File: config.mk
export PLATFORM = ihp-sg13g2
export DESIGN_NAME = fetch_buffer_flat
export DESIGN_NICKNAME = d
export VERILOG_FILES = /design/src/rtl/fetch_buffer_if.sv /design/src/rtl/fetch_buffer.sv /design/src/flat_wrapper.sv
export SDC_FILE = /design/constraint.sdc
export NUM_CORES = 1
export LEC_CHECK = 0
export BUFFER_PORTS_ARGS = -buffer_cell sg13g2_buf_2
export CORE_MARGIN = 25
export CORE_UTILIZATION = 60
export CTS_CLUSTER_DIAMETER = 200
export DETAILED_ROUTE_END_ITERATION = 8
export MAX_ROUTING_LAYER = Metal4
export PLACE_DENSITY = 0.82
export SLEW_MARGIN = 20
export SYNTH_ARGS = -nofsm -noshare
export SYNTH_HDL_FRONTEND = slang
export SYNTH_SLANG_ARGS = --single-unit
File: constraint.sdc
create_clock -name i_clk -period 1.8 [get_ports i_clk]
set_input_delay 0.45 -clock i_clk [delete_from_list [all_inputs] [get_ports i_clk]]
set_output_delay 0.45 -clock i_clk [all_outputs]
set_load 0.02 [all_outputs]
File: src/rtl/fetch_buffer_if.sv
// Fetch buffer bus: ROM-side pair write, decode-side show-ahead read.
// master drives the ROM/decode inputs, slave is the buffer itself.
interface fetch_buffer_if #(
  parameter int XLEN = 32,
  parameter int CW   = 4
);
  logic            i_flush;
  logic            i_valid;
  logic [XLEN-1:0] i_pc;
  logic [XLEN-1:0] i_instA;
  logic [XLEN-1:0] i_instB;
  logic            o_ready;
  logic [1:0]      i_deq_cnt;
  logic            o_validA;
  logic            o_validB;
  logic [XLEN-1:0] o_instA;
  logic [XLEN-1:0] o_pcA;
  logic [XLEN-1:0] o_instB;
  logic [XLEN-1:0] o_pcB;
  logic [CW-1:0]   o_count;

  modport master (
    output i_flush,
    output i_valid,
    output i_pc,
    output i_instA,
    output i_instB,
    output i_deq_cnt,
    input  o_ready,
    input  o_validA,
    input  o_validB,
    input  o_instA,
    input  o_pcA,
    input  o_instB,
    input  o_pcB,
    input  o_count
  );

  modport slave (
    input  i_flush,
    input  i_valid,
    input  i_pc,
    input  i_instA,
    input  i_instB,
    input  i_deq_cnt,
    output o_ready,
    output o_validA,
    output o_validB,
    output o_instA,
    output o_pcA,
    output o_instB,
    output o_pcB,
    output o_count
  );
endinterface

File: src/rtl/fetch_buffer.sv
// Two-wide PC-tagged instruction queue between ROM and decode.
// Show-ahead read of the two oldest entries; flush on redirect.
module fetch_buffer #(
  parameter int DEPTH = 8,
  parameter int XLEN  = 32
) (
  input logic           i_clk,
  input logic           i_rst_n,
  fetch_buffer_if.slave fb
);
  localparam int AW = $clog2(DEPTH);
  localparam int CW = AW + 1;

  typedef struct packed {
    logic [XLEN-1:0] pc;
    logic [XLEN-1:0] inst;
  } entry_t;

  entry_t        mem_q [DEPTH];
  logic [AW-1:0] wr_ptr_q;
  logic [AW-1:0] wr_ptr_d;
  logic [AW-1:0] rd_ptr_q;
  logic [AW-1:0] rd_ptr_d;
  logic [AW-1:0] wr_nxt;
  logic [AW-1:0] rd_nxt;
  logic [CW-1:0] count_q;
  logic [CW-1:0] count_d;
  logic [CW-1:0] req;
  logic [CW-1:0] eff_deq;
  logic          ready;
  logic          enq;
  logic          val_a;
  logic          val_b;
  logic [XLEN-1:0] pc_a;
  logic [XLEN-1:0] pc_b;
  entry_t        head_a;
  entry_t        head_b;

  assign ready  = count_q <= CW'(DEPTH - 2);
  assign enq    = fb.i_valid & ready & ~fb.i_flush;
  assign pc_a   = fb.i_pc & ~XLEN'(3);
  assign pc_b   = pc_a + XLEN'(4);
  assign wr_nxt = wr_ptr_q + AW'(1);
  assign rd_nxt = rd_ptr_q + AW'(1);

  always_comb begin
    req = '0;
    unique case (fb.i_deq_cnt)
      2'd0:    req = CW'(0);
      2'd1:    req = CW'(1);
      default: req = CW'(2);
    endcase
  end

  // Over-request clamps to occupancy so the queue never underflows.
  assign eff_deq = (req > count_q) ? count_q : req;

  always_comb begin
    wr_ptr_d = wr_ptr_q;
    rd_ptr_d = rd_ptr_q;
    count_d  = count_q;
    if (fb.i_flush) begin
      wr_ptr_d = '0;
      rd_ptr_d = '0;
      count_d  = '0;
    end else begin
      rd_ptr_d = rd_ptr_q + eff_deq[AW-1:0];
      if (enq) begin
        wr_ptr_d = wr_ptr_q + AW'(2);
      end
      count_d = count_q
              + (enq ? CW'(2) : CW'(0))
              - eff_deq;
    end
  end

  always_ff @(posedge i_clk or negedge i_rst_n) begin
    if (!i_rst_n) begin
      wr_ptr_q <= '0;
      rd_ptr_q <= '0;
      count_q  <= '0;
    end else begin
      wr_ptr_q <= wr_ptr_d;
      rd_ptr_q <= rd_ptr_d;
      count_q  <= count_d;
    end
  end

  always_ff @(posedge i_clk) begin
    if (enq) begin
      mem_q[wr_ptr_q] <= '{pc: pc_a, inst: fb.i_instA};
      mem_q[wr_nxt]   <= '{pc: pc_b, inst: fb.i_instB};
    end
  end

  assign val_a  = count_q != '0;
  assign val_b  = count_q >= CW'(2);
  assign head_a = val_a ? mem_q[rd_ptr_q] : '0;
  assign head_b = val_b ? mem_q[rd_nxt] : '0;

  assign fb.o_ready  = ready;
  assign fb.o_count  = count_q;
  assign fb.o_validA = val_a;
  assign fb.o_validB = val_b;
  assign fb.o_instA  = head_a.inst;
  assign fb.o_pcA    = head_a.pc;
  assign fb.o_instB  = head_b.inst;
  assign fb.o_pcB    = head_b.pc;
endmodule

File: src/flat_wrapper.sv
// flat-port wrapper written by rule: the top's interface ports become plain ports
module fetch_buffer_flat 
#(
  parameter int DEPTH = 8,
  parameter int XLEN  = 32
)
  (i_clk, i_rst_n, fb_i_flush, fb_i_valid, fb_i_pc, fb_i_instA, fb_i_instB, fb_i_deq_cnt, fb_o_ready, fb_o_validA, fb_o_validB, fb_o_instA, fb_o_pcA, fb_o_instB, fb_o_pcB, fb_o_count);
  fetch_buffer_if #(.XLEN(XLEN), .CW((4))) fb_i ();
  input logic i_clk;
  input logic i_rst_n;
  input wire logic [$bits(fb_i.i_flush)-1:0] fb_i_flush;
  input wire logic [$bits(fb_i.i_valid)-1:0] fb_i_valid;
  input wire logic [$bits(fb_i.i_pc)-1:0] fb_i_pc;
  input wire logic [$bits(fb_i.i_instA)-1:0] fb_i_instA;
  input wire logic [$bits(fb_i.i_instB)-1:0] fb_i_instB;
  input wire logic [$bits(fb_i.i_deq_cnt)-1:0] fb_i_deq_cnt;
  output wire logic [$bits(fb_i.o_ready)-1:0] fb_o_ready;
  output wire logic [$bits(fb_i.o_validA)-1:0] fb_o_validA;
  output wire logic [$bits(fb_i.o_validB)-1:0] fb_o_validB;
  output wire logic [$bits(fb_i.o_instA)-1:0] fb_o_instA;
  output wire logic [$bits(fb_i.o_pcA)-1:0] fb_o_pcA;
  output wire logic [$bits(fb_i.o_instB)-1:0] fb_o_instB;
  output wire logic [$bits(fb_i.o_pcB)-1:0] fb_o_pcB;
  output wire logic [$bits(fb_i.o_count)-1:0] fb_o_count;
  assign fb_i.i_flush = fb_i_flush;
  assign fb_i.i_valid = fb_i_valid;
  assign fb_i.i_pc = fb_i_pc;
  assign fb_i.i_instA = fb_i_instA;
  assign fb_i.i_instB = fb_i_instB;
  assign fb_i.i_deq_cnt = fb_i_deq_cnt;
  assign fb_o_ready = fb_i.o_ready;
  assign fb_o_validA = fb_i.o_validA;
  assign fb_o_validB = fb_i.o_validB;
  assign fb_o_instA = fb_i.o_instA;
  assign fb_o_pcA = fb_i.o_pcA;
  assign fb_o_instB = fb_i.o_instB;
  assign fb_o_pcB = fb_i.o_pcB;
  assign fb_o_count = fb_i.o_count;
  fetch_buffer #(.DEPTH(DEPTH), .XLEN(XLEN)) u_core (.i_clk(i_clk), .i_rst_n(i_rst_n), .fb(fb_i));
endmodule
Word level (Yosys, flattened, before mapping)
Memory sizes are Yosys's and may differ from the RTL's.
Index checks and enable logic that the tools add are counted.
Widths: inputs -> output; s select.
- $add $sub $neg: 7
- order comparisons: 3
- eq/ne operators: 1
- mux-type cells: 11
- bitwise logic cells: 3
- reduce and logical (&&, ||, !) cells: 3
- operators by type and width (cell ; count):
    $mux 64 ; 2
    $add 32x3->32 const B ; 1
    $mux 3 ; 3
    $mux 4 ; 2
    $add 3x1->3 const B ; 2
    $add 4x4->4 ; 1
    $ge 4x2->1 const B ; 1
    $gt 2x4->1 ; 1
    $le 4x3->1 const B ; 1
    $pmux 2 s2 ; 1
    $reduce_bool 4->1 ; 1
    $sub 4x4->4 ; 1
    $add 3x2->3 const B ; 1
    $add 3x3->3 ; 1
    $and 1x1->1 ; 2
    $eq 2x1->1 const B ; 1
    $logic_not 2->1 ; 1
    $mux 1 ; 2
    $mux 2 ; 1
    $reduce_bool 2->1 ; 1
    $not 1->1 ; 1
- register bits after elaboration: 10
- memory bits (writable): 512
- input port bits: 102
- word-level logic and storage cells: 32
- memories kept: 1
- memory list (name ; words ; width ; read ports ; clocked after Yosys merged registers in ; write ports ; RTL line ; source):
    u_core.mem_q ; 8 ; 64 ; 2 ; 0 ; 2 ; fetch_buffer.sv:19 ; entry_t mem_q [DEPTH];

Depth between registers and ports, before layout
Gate-level depths: netlist of the first run.
- depth after elaboration: 7
- mapped depth: 10
- mapped depth without buffers: 6

Least setup slack after synthesis of the first run
No wires, ideal clock.
- path type: register -> output
- from: register u_core.rd_ptr_q[0]
- to: output fb_o_instA[10]
- arrival: 1192 ps
- path slack: 158 ps
- cell stages (with the launch flop): 6
- path buffers: 3
- cell sequence: dfrbpq_1 -> buf_4 -> buf_2 -> buf_1 -> mux4_1 -> nor2_1
- word-level cells in the longest chain between the ends: 2
- ends and longest elaborated chain (item ; RTL line ; source):
    from (decl) ; fetch_buffer.sv:22 ; logic [AW-1:0] rd_ptr_q;
    from (signal assigned) ; fetch_buffer.sv:84 ; rd_ptr_q <= rd_ptr_d;
    $mem_v2 8x64 ; -- ;
    $mux 64 ; fetch_buffer.sv:98 ; assign head_a = val_a ? mem_q[rd_ptr_q] : '0;
    to (decl) ; flat_wrapper.sv:20 ; output wire logic [$bits(fb_i.o_instA)-1:0] fb_o_instA;
No other way between the ends.

Worst setup path in the final report of the first run
- from: register u_core.rd_ptr_q[1]
- to: output fb_o_instB[17]
- word-level cells in the longest chain between the ends: 3
- ends and longest elaborated chain (item ; RTL line ; source):
    $add 3x1->3 ; fetch_buffer.sv:44 ; assign rd_nxt = rd_ptr_q + AW'(1);
    $mem_v2 8x64 ; -- ;
    $mux 64 ; fetch_buffer.sv:99 ; assign head_b = val_b ? mem_q[rd_nxt] : '0;
    to (decl) ; flat_wrapper.sv:22 ; output wire logic [$bits(fb_i.o_instB)-1:0] fb_o_instB;
No other way between the ends.

==> results of run 1 <==
[synthesized netlist by cell type]
master | instances | share of area
dfrbpq_1 | 505 | 0.48
mux2_1 | 395 | 0.14
a21oi_1 | 295 | 0.052
nor2b_1 | 232 | 0.041
nor2_1 | 201 | 0.029
o21ai_1 | 196 | 0.035
nand2b_1 | 124 | 0.022
mux4_1 | 119 | 0.089
buf_1 | 83 | 0.012
nand2_1 | 77 | 0.011
buf_2 | 73 | 0.013
buf_8 | 50 | 0.023
buf_4 | 32 | 0.0091
xor2_1 | 24 | 0.0068
buf_16 | 16 | 0.014
nand4_1 | 14 | 0.0030
nand3_1 | 13 | 0.0023
xnor2_1 | 12 | 0.0034
inv_1 | 9 | 0.00096
nor3_1 | 8 | 0.0014
and2_1 | 7 | 0.0012
nor4_1 | 5 | 0.0011
mux2_2 | 4 | 0.0016
a22oi_1 | 3 | 0.00064
and3_1 | 3 | 0.00075
or2_1 | 3 | 0.00053
and4_1 | 2 | 0.00057
inv_2 | 2 | 0.00028
a21o_1 | 1 | 0.00025
a221oi_1 | 1 | 0.00028
nand2_2 | 1 | 0.00021
nand2b_2 | 1 | 0.00028
nor3_2 | 1 | 0.00032
nor4_2 | 1 | 0.00043
tiehi | 1 | 0.00014
tielo | 1 | 0.00014
[area by class of cell]
cell class | instances | area share
inverters | 11 | 0.000974
flip-flops and latches | 505 | 0.359
tie cells | 500 | 0.0526
clock inverters | 1 | 0.0000790
repair buffers | 683 | 0.182
clock buffers | 82 | 0.0540
multi-input cells | 1743 | 0.352
[critical path, stage by stage, from the launching register on]
cell and delay [ns]:
dfrbpq_2 0.23, buf_8 0.11, buf_16 0.09, buf_4 0.08
buf_16 0.08, buf_8 0.07, nand2b_2 0.04, o21ai_1 0.11
mux4_1 0.29, nor2_2 0.09, buf_8 0.09
[through the flow]
| stage | worst slack, ns | cells |
|---|---|---|
| after floorplan | 0.158 | 3013 |
| after global placement | -0.113 | 3371 |
| after detailed placement | -0.167 | 3372 |
| after CTS | -0.187 | 3486 |
| after global routing | -0.314 | 3525 |
| final | -0.256 | 3525 |
[worst paths after layout]
kind / start / to / slack (ns) / depth (start not counted)
setup / recovery: u_core.rd_ptr_q[1] / fb_o_instB[17] / -0.26 / 10
hold / removal: u_core.mem_q[7][48] / u_core.mem_q[7][48] / 0.29 / 2
setup reg to reg: u_core.fb.o_count[1] / u_core.mem_q[0][1] / 0.04 / 8
hold reg to reg: u_core.mem_q[7][48] / u_core.mem_q[7][48] / 0.29 / 2
max in group asynchronous: i_rst_n / u_core.rd_ptr_q[2] / 1.13 / 2
min in group asynchronous: i_rst_n / u_core.fb.o_count[3] / 0.33 / 1
[kinds of logic after synthesis]
kind of cell           count (synthesis)  synth area share
other                                  2          0.000284
AND/OR/NAND/NOR                      693             0.115
XOR/XNOR                              36            0.0102
buffers and inverters                265            0.0723
multiplexers                         518             0.230
flip-flops                           505             0.484
AO/OA/AOI/OAI                        496            0.0883
[power by group through the flow]
| stage | logic, W | clock network (W) | registers (W) |
|---|---|---|---|
| global route | 0.0125 | 0.0105 | 0.0214 |
| global placement | 0.00799 | 0 | 0.0208 |
| finish | 0.0119 | 0.0101 | 0.0212 |
| floorplan | 0.00641 | 0 | 0.0205 |
| CTS | 0.0103 | 0.0100 | 0.0209 |
| detailed placement | 0.00837 | 0 | 0.0210 |
[what timing repair did]
item | CTS | global route
gates resized for setup | 676 | 261
pin swaps | 46 | 52
gates cloned | 0 | 0
setup buffers | 31 | 49
endpoints found under the hold margin | 0 | 0
endpoints found under the setup margin | 125 | 218
[layer usage]
metal | vias to the layer above | global-route usage | part of all wire
Metal1 | 10874 | - | -
Metal2 | 11502 | 0.345 | 0.56
Metal3 | 1214 | 0.173 | 0.37
Metal4 | 0 | 0.00991 | 0.077
Metal5 | - | - | 0
[registers in the layout, indices dropped and copies added, names as in the netlist]
signal and count:
u_core.mem_q 496, u_core.fb.o_count 4, u_core.rd_ptr_q 3, u_core.wr_ptr_q 2
[placed cells by master, fill, tap and decap left out, types with 8 or more instances in the layout]
cell	Yosys	layout
nand3_1	13	13
buf_1	83	143
inv_1	9	8
xnor2_1	12	12
nor2_1	201	96
mux4_1	119	119
buf_16	16	189
tiehi	1	496
a21oi_1	295	182
nand2_1	77	77
nand2b_1	124	121
nand4_1	14	14
o21ai_1	196	196
nor2_2	0	105
mux2_1	395	395
buf_2	73	224
buf_4	32	37
a21oi_2	0	113
buf_8	50	172
nor2b_1	232	88
dfrbpq_1	505	503
nor2b_2	0	144
xor2_1	24	24
==> Implementation_results.wiki, run 1 <==
{| class="wikitable"
! Metric !! Value
|-
| Antenna violations before repair || 0
|-
| Min-Delay Path Class || reg2reg
|-
| Data arrival time at the worst-slack endpoint || 1.61 ns
|-
| Ratio of final minimum period to clock period || 1.14
|-
| Total power consumption of the routed design || 0.0431 W
|-
| Root buffer cell || buf_16
|-
| Final setup violation count || 124
|-
| Peak supply drop || 0.0114 V
|-
| Number of antenna cells inserted || 0
|-
| Sequential fraction of design power || 0.491
|-
| RSZ-0062 raised after global routing || yes
|-
| Core Region || 0.0837 mm^2
|-
| Pin count of the biggest net entering global routing || 17
|-
| Height of the die || 342 um
|-
| Area growth from synthesis to final layout || 34.8%
|-
| Die Outline Area || 0.117 mm^2
|-
| Drt initial violations || 2225
|-
| Nets@finish || 3627
|-
| Final Hold Slack || 0.285 ns
|-
| Net switching share of the total power || 0.235
|-
| Metal4 routed wirelength || 9940 um
|-
| Post-DR wirelength/cell || 36.6 um
|-
| Timing-limited maximum frequency || 486 MHz
|-
| Maximum number of buffers from clock root to sink || 3
|-
| Ports || 237
|-
| Type of destination of the critical path || output pin
|-
| Final weighted congestion of routability-driven global placement || 0.653
|-
| Worst endpoint required time || 1.35 ns
|-
| Utilization after layout || 0.824
|-
| Run status || complete, but fails checks
|-
| Endpoints failing hold || 0
|-
| Standby leakage power || 1740 nW
|-
| Clock input transition at the sequential cells of the worst setup and hold paths || 0.02 ns
|-
| Seq/Total Area, Yosys || 0.484
|-
| Max-slew violation count || 0
|-
| Combinational cell fraction of total power || 0.275
|-
| # rows || 76
|-
| Yosys warning count || 1
|-
| Filler cells || 2460
|-
| Remaining global-route overflow || 0
|-
| Clk pwr share || 0.234
|-
| Share of post-route cells with drive strength above 1 || 0.286
|-
| Count of different cell masters after synthesis || 36
|-
| Wire length of the first global-routing pass || 176000 um
|-
| Total via count in the routed design || 23.6k
|-
| Number of CTS-inserted buffers || 81
|-
| TritonCTS clock tree || done
|-
| Final worst clock skew || 0.0185 ns
|-
| Syn_area_per_cell || 20.3 um^2
|-
| Number of levels in the clock H-tree || 4
|-
| Pins over their fanout limit || 1
|-
| Via count of the first global-routing pass || 22.7k
|-
| Tightest Pin Transition || 0.305 ns
|-
| Tapcell count || 0
|-
| Final design instance area without fill || 0.0689 mm^2
|-
| Setup ws final || -0.256 ns
|-
| Internal || 0.0330 W
|-
| Post-Route WL || 129000 um
|-
| Net switching power || 0.0101 W
|-
| Critical Path Source Type || flop
|-
| Area of the mapped netlist || 0.0511 mm^2
|-
| Clk Latency, worst-skew pair || 0.33 ns
|-
| Aggregate global-route resource usage || 0.176
|-
| CTS Hold Bufs || 0
|-
| Antenna Nets Post-Route || 0
|-
| Violated checks || fanout limit, setup timing
|-
| Setup TNS || -14.57 ns
|-
| Sum of Metal3 wire segment lengths after detailed routing || 47400 um
|-
| Kind of critical path || reg2out
|-
| Post-detailed-placement half-perimeter wirelength || 79800 um
|-
| Width of the chip || 342 um
|-
| Clk sinks || 505
|-
| Relative slew slack || 0.878
|-
| Count of buffers inserted at the top-level ports || 230
|-
| Number of vias per cell || 6.69
|-
| Dpl cell area || 0.0572 mm^2
|-
| Worst-path fanout max || 8
|-
| Syn Inst Count || 2515
|-
| Detailed-routing wirelength on Metal2 || 71600 um
|-
| Area of the multi-input gates || 0.0243 mm^2
|-
| Router iterations before antenna repair || 4
|-
| Remaining routing DRC violations || 0
|-
| Flop and latch count out of synthesis || 505
|-
| Cell Pwr Density || 626 mW/mm^2
|-
| Time the final worst path needs with I/O delays and setup || 2.06 ns
|-
| Initial core utilization || 0.611
|-
| Combined flip-flop and latch cell area || 0.0247 mm^2
|-
| Max-Cap Viols || 0
|}
(Power assumes the default switching activity.)
==> run 2, diff against run 1 <==
TNS_END_PERCENT = 1   (was not set)
==> run 2 against run 1 <==
Against the previous run: the run still ends with fanout limit, setup timing unresolved; clock-buffer cell count did not move; largest cell class unchanged; wire length is 16% lower; worst setup slack better by 0.099 ns; global-route usage down 1.6 points; first-iteration DRC count is 31% lower; via count fell by 8.3%; utilization down 6.3 points; largest power group unchanged; critical path type unchanged.
==> Implementation_results.wiki, run 2 (synthesized netlist as in run 1, its figures left out) <==
{| class="wikitable"
! Metric !! Value
|-
| Peak per-stage delay on the critical path || 0.23 ns (-0.06 ns)
|-
| Time the final worst path needs with I/O delays and setup || 1.96 ns (-0.0986 ns)
|-
| Worst endpoint required time || 1.35 ns (about the same)
|-
| Clk Latency, worst-skew pair || 0.32 ns (about the same)
|-
| Final worst clock skew || 0.00516 ns (-0.0134 ns)
|-
| Count of buffers inserted at the top-level ports || 230 (unchanged)
|-
| Clock input transition at the sequential cells of the worst setup and hold paths || 0.02 ns (about the same)
|-
| Final design instance area without fill || 0.0637 mm^2 (-7.6%)
|-
| Share of post-route cells with drive strength above 1 || 0.219 (-0.0676)
|-
| Core Region || 0.0837 mm^2 (unchanged)
|-
| Height of the die || 342 um (unchanged)
|-
| Peak supply drop || 0.0125 V (+9.3%)
|-
| Number of levels in the clock H-tree || 4 (unchanged)
|-
| Final Hold Slack || 0.285 ns (-0.000408 ns)
|-
| Total via count in the routed design || 21.6k (-8.3%)
|-
| Violated checks || fanout limit, setup timing
|-
| Initial core utilization || 0.611 (unchanged)
|-
| Critical Path Source Type || flop
|-
| Ports || 237 (unchanged)
|-
| Antenna Nets Post-Route || 0 (unchanged)
|-
| Dpl cell area || 0.0572 mm^2 (unchanged)
|-
| Type of destination of the critical path || output pin
|-
| Run status || complete, but fails checks
|-
| Endpoints failing hold || 0 (unchanged)
|-
| Wire length of the first global-routing pass || 162000 um (-8.1%)
|-
| CTS Hold Bufs || 0 (unchanged)
|-
| Area growth from synthesis to final layout || 24.5%
|-
| Pin count of the biggest net entering global routing || 17 (unchanged)
|-
| Cell breakdown of the critical path || buf_16 > buf_16 > buf_16 > buf_16 > buf_4 > nor2b_2 > a21oi_2 > mux4_1 > nor2_2 > buf_2
|-
| Number of buffer and inverter instances along the worst setup path || 6 (unchanged)
|-
| Tightest Pin Transition || 0.281 ns (-0.0239 ns)
|-
| Relative slew slack || 0.888 (+0.00951)
|-
| Post-DR wirelength/cell || 31.4 um (-14%)
|-
| Min-Delay Path Class || reg2reg
|-
| Leading cell types in the layout, fill and taps excluded || 503 x dfrbpq_1, 496 x tiehi, 395 x mux2_1
|-
| Cell Pwr Density || 637 mW/mm^2 (+1.8%)
|-
| Remaining global-route overflow || 0 (unchanged)
|-
| Nets@finish || 3565 (-1.7%)
|-
| Width of the chip || 342 um (unchanged)
|-
| Max-slew violation count || 0 (unchanged)
|-
| Clk sinks || 505 (unchanged)
|-
| Master of the slowest instance on the critical path || dfrbpq_2
|-
| Maximum number of buffers from clock root to sink || 3 (unchanged)
|-
| Router iterations before antenna repair || 5 (+1)
|-
| RSZ-0062 raised after global routing || yes
|-
| Worst-path fanout max || 8 (unchanged)
|-
| Number of antenna cells inserted || 0 (unchanged)
|-
| Final setup violation count || 123 (-0.81%)
|-
| Post-Route WL || 109000 um (-16%)
|-
| Data arrival time at the worst-slack endpoint || 1.51 ns (-0.10 ns)
|-
| Root buffer cell || buf_16
|-
| Pins over their fanout limit || 1 (unchanged)
|-
| Largest register by flop count || u_core.mem_q
|-
| Ratio of final minimum period to clock period || 1.09 (-0.0548)
|-
| Category of cells accounting for the largest share of critical-path delay || buffers and inverters
|-
| Antenna violations before repair || 0 (unchanged)
|-
| Die Outline Area || 0.117 mm^2 (unchanged)
|-
| Standby leakage power || 1840 nW (+5.8%)
|-
| Timing-limited maximum frequency || 511 MHz (+5.0%)
|-
| Post-detailed-placement half-perimeter wirelength || 79800 um (unchanged)
|-
| Max-Cap Viols || 0 (unchanged)
|-
| Via count of the first global-routing pass || 21.6k (-5.0%)
|-
| Pre-CTS WS || -0.167 ns (unchanged)
|-
| TritonCTS clock tree || done
|-
| Kind of critical path || reg2out
|-
| # rows || 76 (unchanged)
|-
| Commonest non-fill, non-tap cell in the layout || dfrbpq_1
|-
| Tapcell count || 0 (unchanged)
|-
| Number of vias per cell || 6.25 (-6.6%)
|-
| Remaining routing DRC violations || 0 (unchanged)
|-
| Setup TNS || -9.36 ns (+5.22 ns)
|-
| Cell mode on critical path || buf_16
|-
| Drt initial violations || 1540 (-31%)
|-
| Final weighted congestion of routability-driven global placement || 0.653 (unchanged)
|-
| Aggregate global-route resource usage || 0.160 (-0.0155)
|-
| Setup ws final || -0.158 ns (+0.0986 ns)
|-
| Number of flip-flops in the largest register || 496 (unchanged)
|-
| Number of CTS-inserted buffers || 81 (unchanged)
|}
run 2: cell types whose count changed in the layout (fill, tap and decap cells not counted), moves of 6 or more:
cell / previous run / this run
a21oi_2: 113 / 42
buf_16: 189 / 99
nor2_1: 96 / 123
buf_1: 143 / 137
buf_2: 224 / 292
nor2_2: 105 / 78
nor2b_1: 88 / 182
a21oi_1: 182 / 253
buf_4: 37 / 49
nor2b_2: 144 / 50
buf_8: 172 / 126
run 2: worst paths after layout:
path,depth (start not counted),slack [ns],startpoint,to
setup reg to reg,8,0.12,u_core.fb.o_count[1],u_core.mem_q[5][27]
max in group asynchronous,2,1.16,i_rst_n,u_core.rd_ptr_q[2]
hold reg to reg,2,0.28,u_core.mem_q[7][48],u_core.mem_q[7][48]
min in group asynchronous,1,0.33,i_rst_n,u_core.fb.o_count[3]
hold / removal,2,0.28,u_core.mem_q[7][48],u_core.mem_q[7][48]
setup / recovery,10,-0.16,u_core.rd_ptr_q[1],fb_o_pcB[23]
run 2: layer usage:
layer	wire, um	vias to the layer above	part of all wire	track usage
Metal1	-	10750	-	-
Metal2	61200	10148	0.56	0.311
Metal3	42500	744	0.39	0.164
Metal4	5060	0	0.047	0.00445
Metal5	0	-	0	-
run 2: power breakdown:
part	internal [W]	switching, W
sequential	0.0195	0.00145
combinational	0.00541	0.00420
clock	0.00662	0.00334
total	0.0316	0.00899
run 2: timing repair:
item	4_1_cts	5_1_grt
setup buffers	6	2
endpoints found under the setup margin	125	215
pin swaps	6	2
gates resized for setup	251	202
run 2: worst reg2reg max path, stage by stage, from the launching register on:
cell and delay (ns):
dfrbpq_1 0.18, buf_1 0.13, and3_1 0.14, or2_1 0.22, nor4_2 0.20, buf_1 0.18, buf_8 0.12, buf_1 0.19
mux2_1 0.21
run 2: metrics by stage:
| step | utilization | instances | total power [W] |
|---|---|---|---|
| after floorplan | - | 3013 | 0.0269 |
| after global placement | 0.683 | 3371 | 0.0288 |
| after global routing | 0.761 | 3463 | 0.0419 |
| after detailed placement | 0.683 | 3372 | 0.0293 |
| after CTS | 0.746 | 3461 | 0.0399 |
| final | 0.761 | 3463 | 0.0405 |
run 2: final cells by class:
type                            instances  area [um^2]
Clock buffer                           82         3720
Sequential cell                       505        24700
Inverter                               11         67.1
Tie cell                              500         3630
Clock inverter                          1         5.44
Multi-Input combinational cell       1743        23400
Timing Repair Buffer                  621         8100
Fill cell                            3120        20000
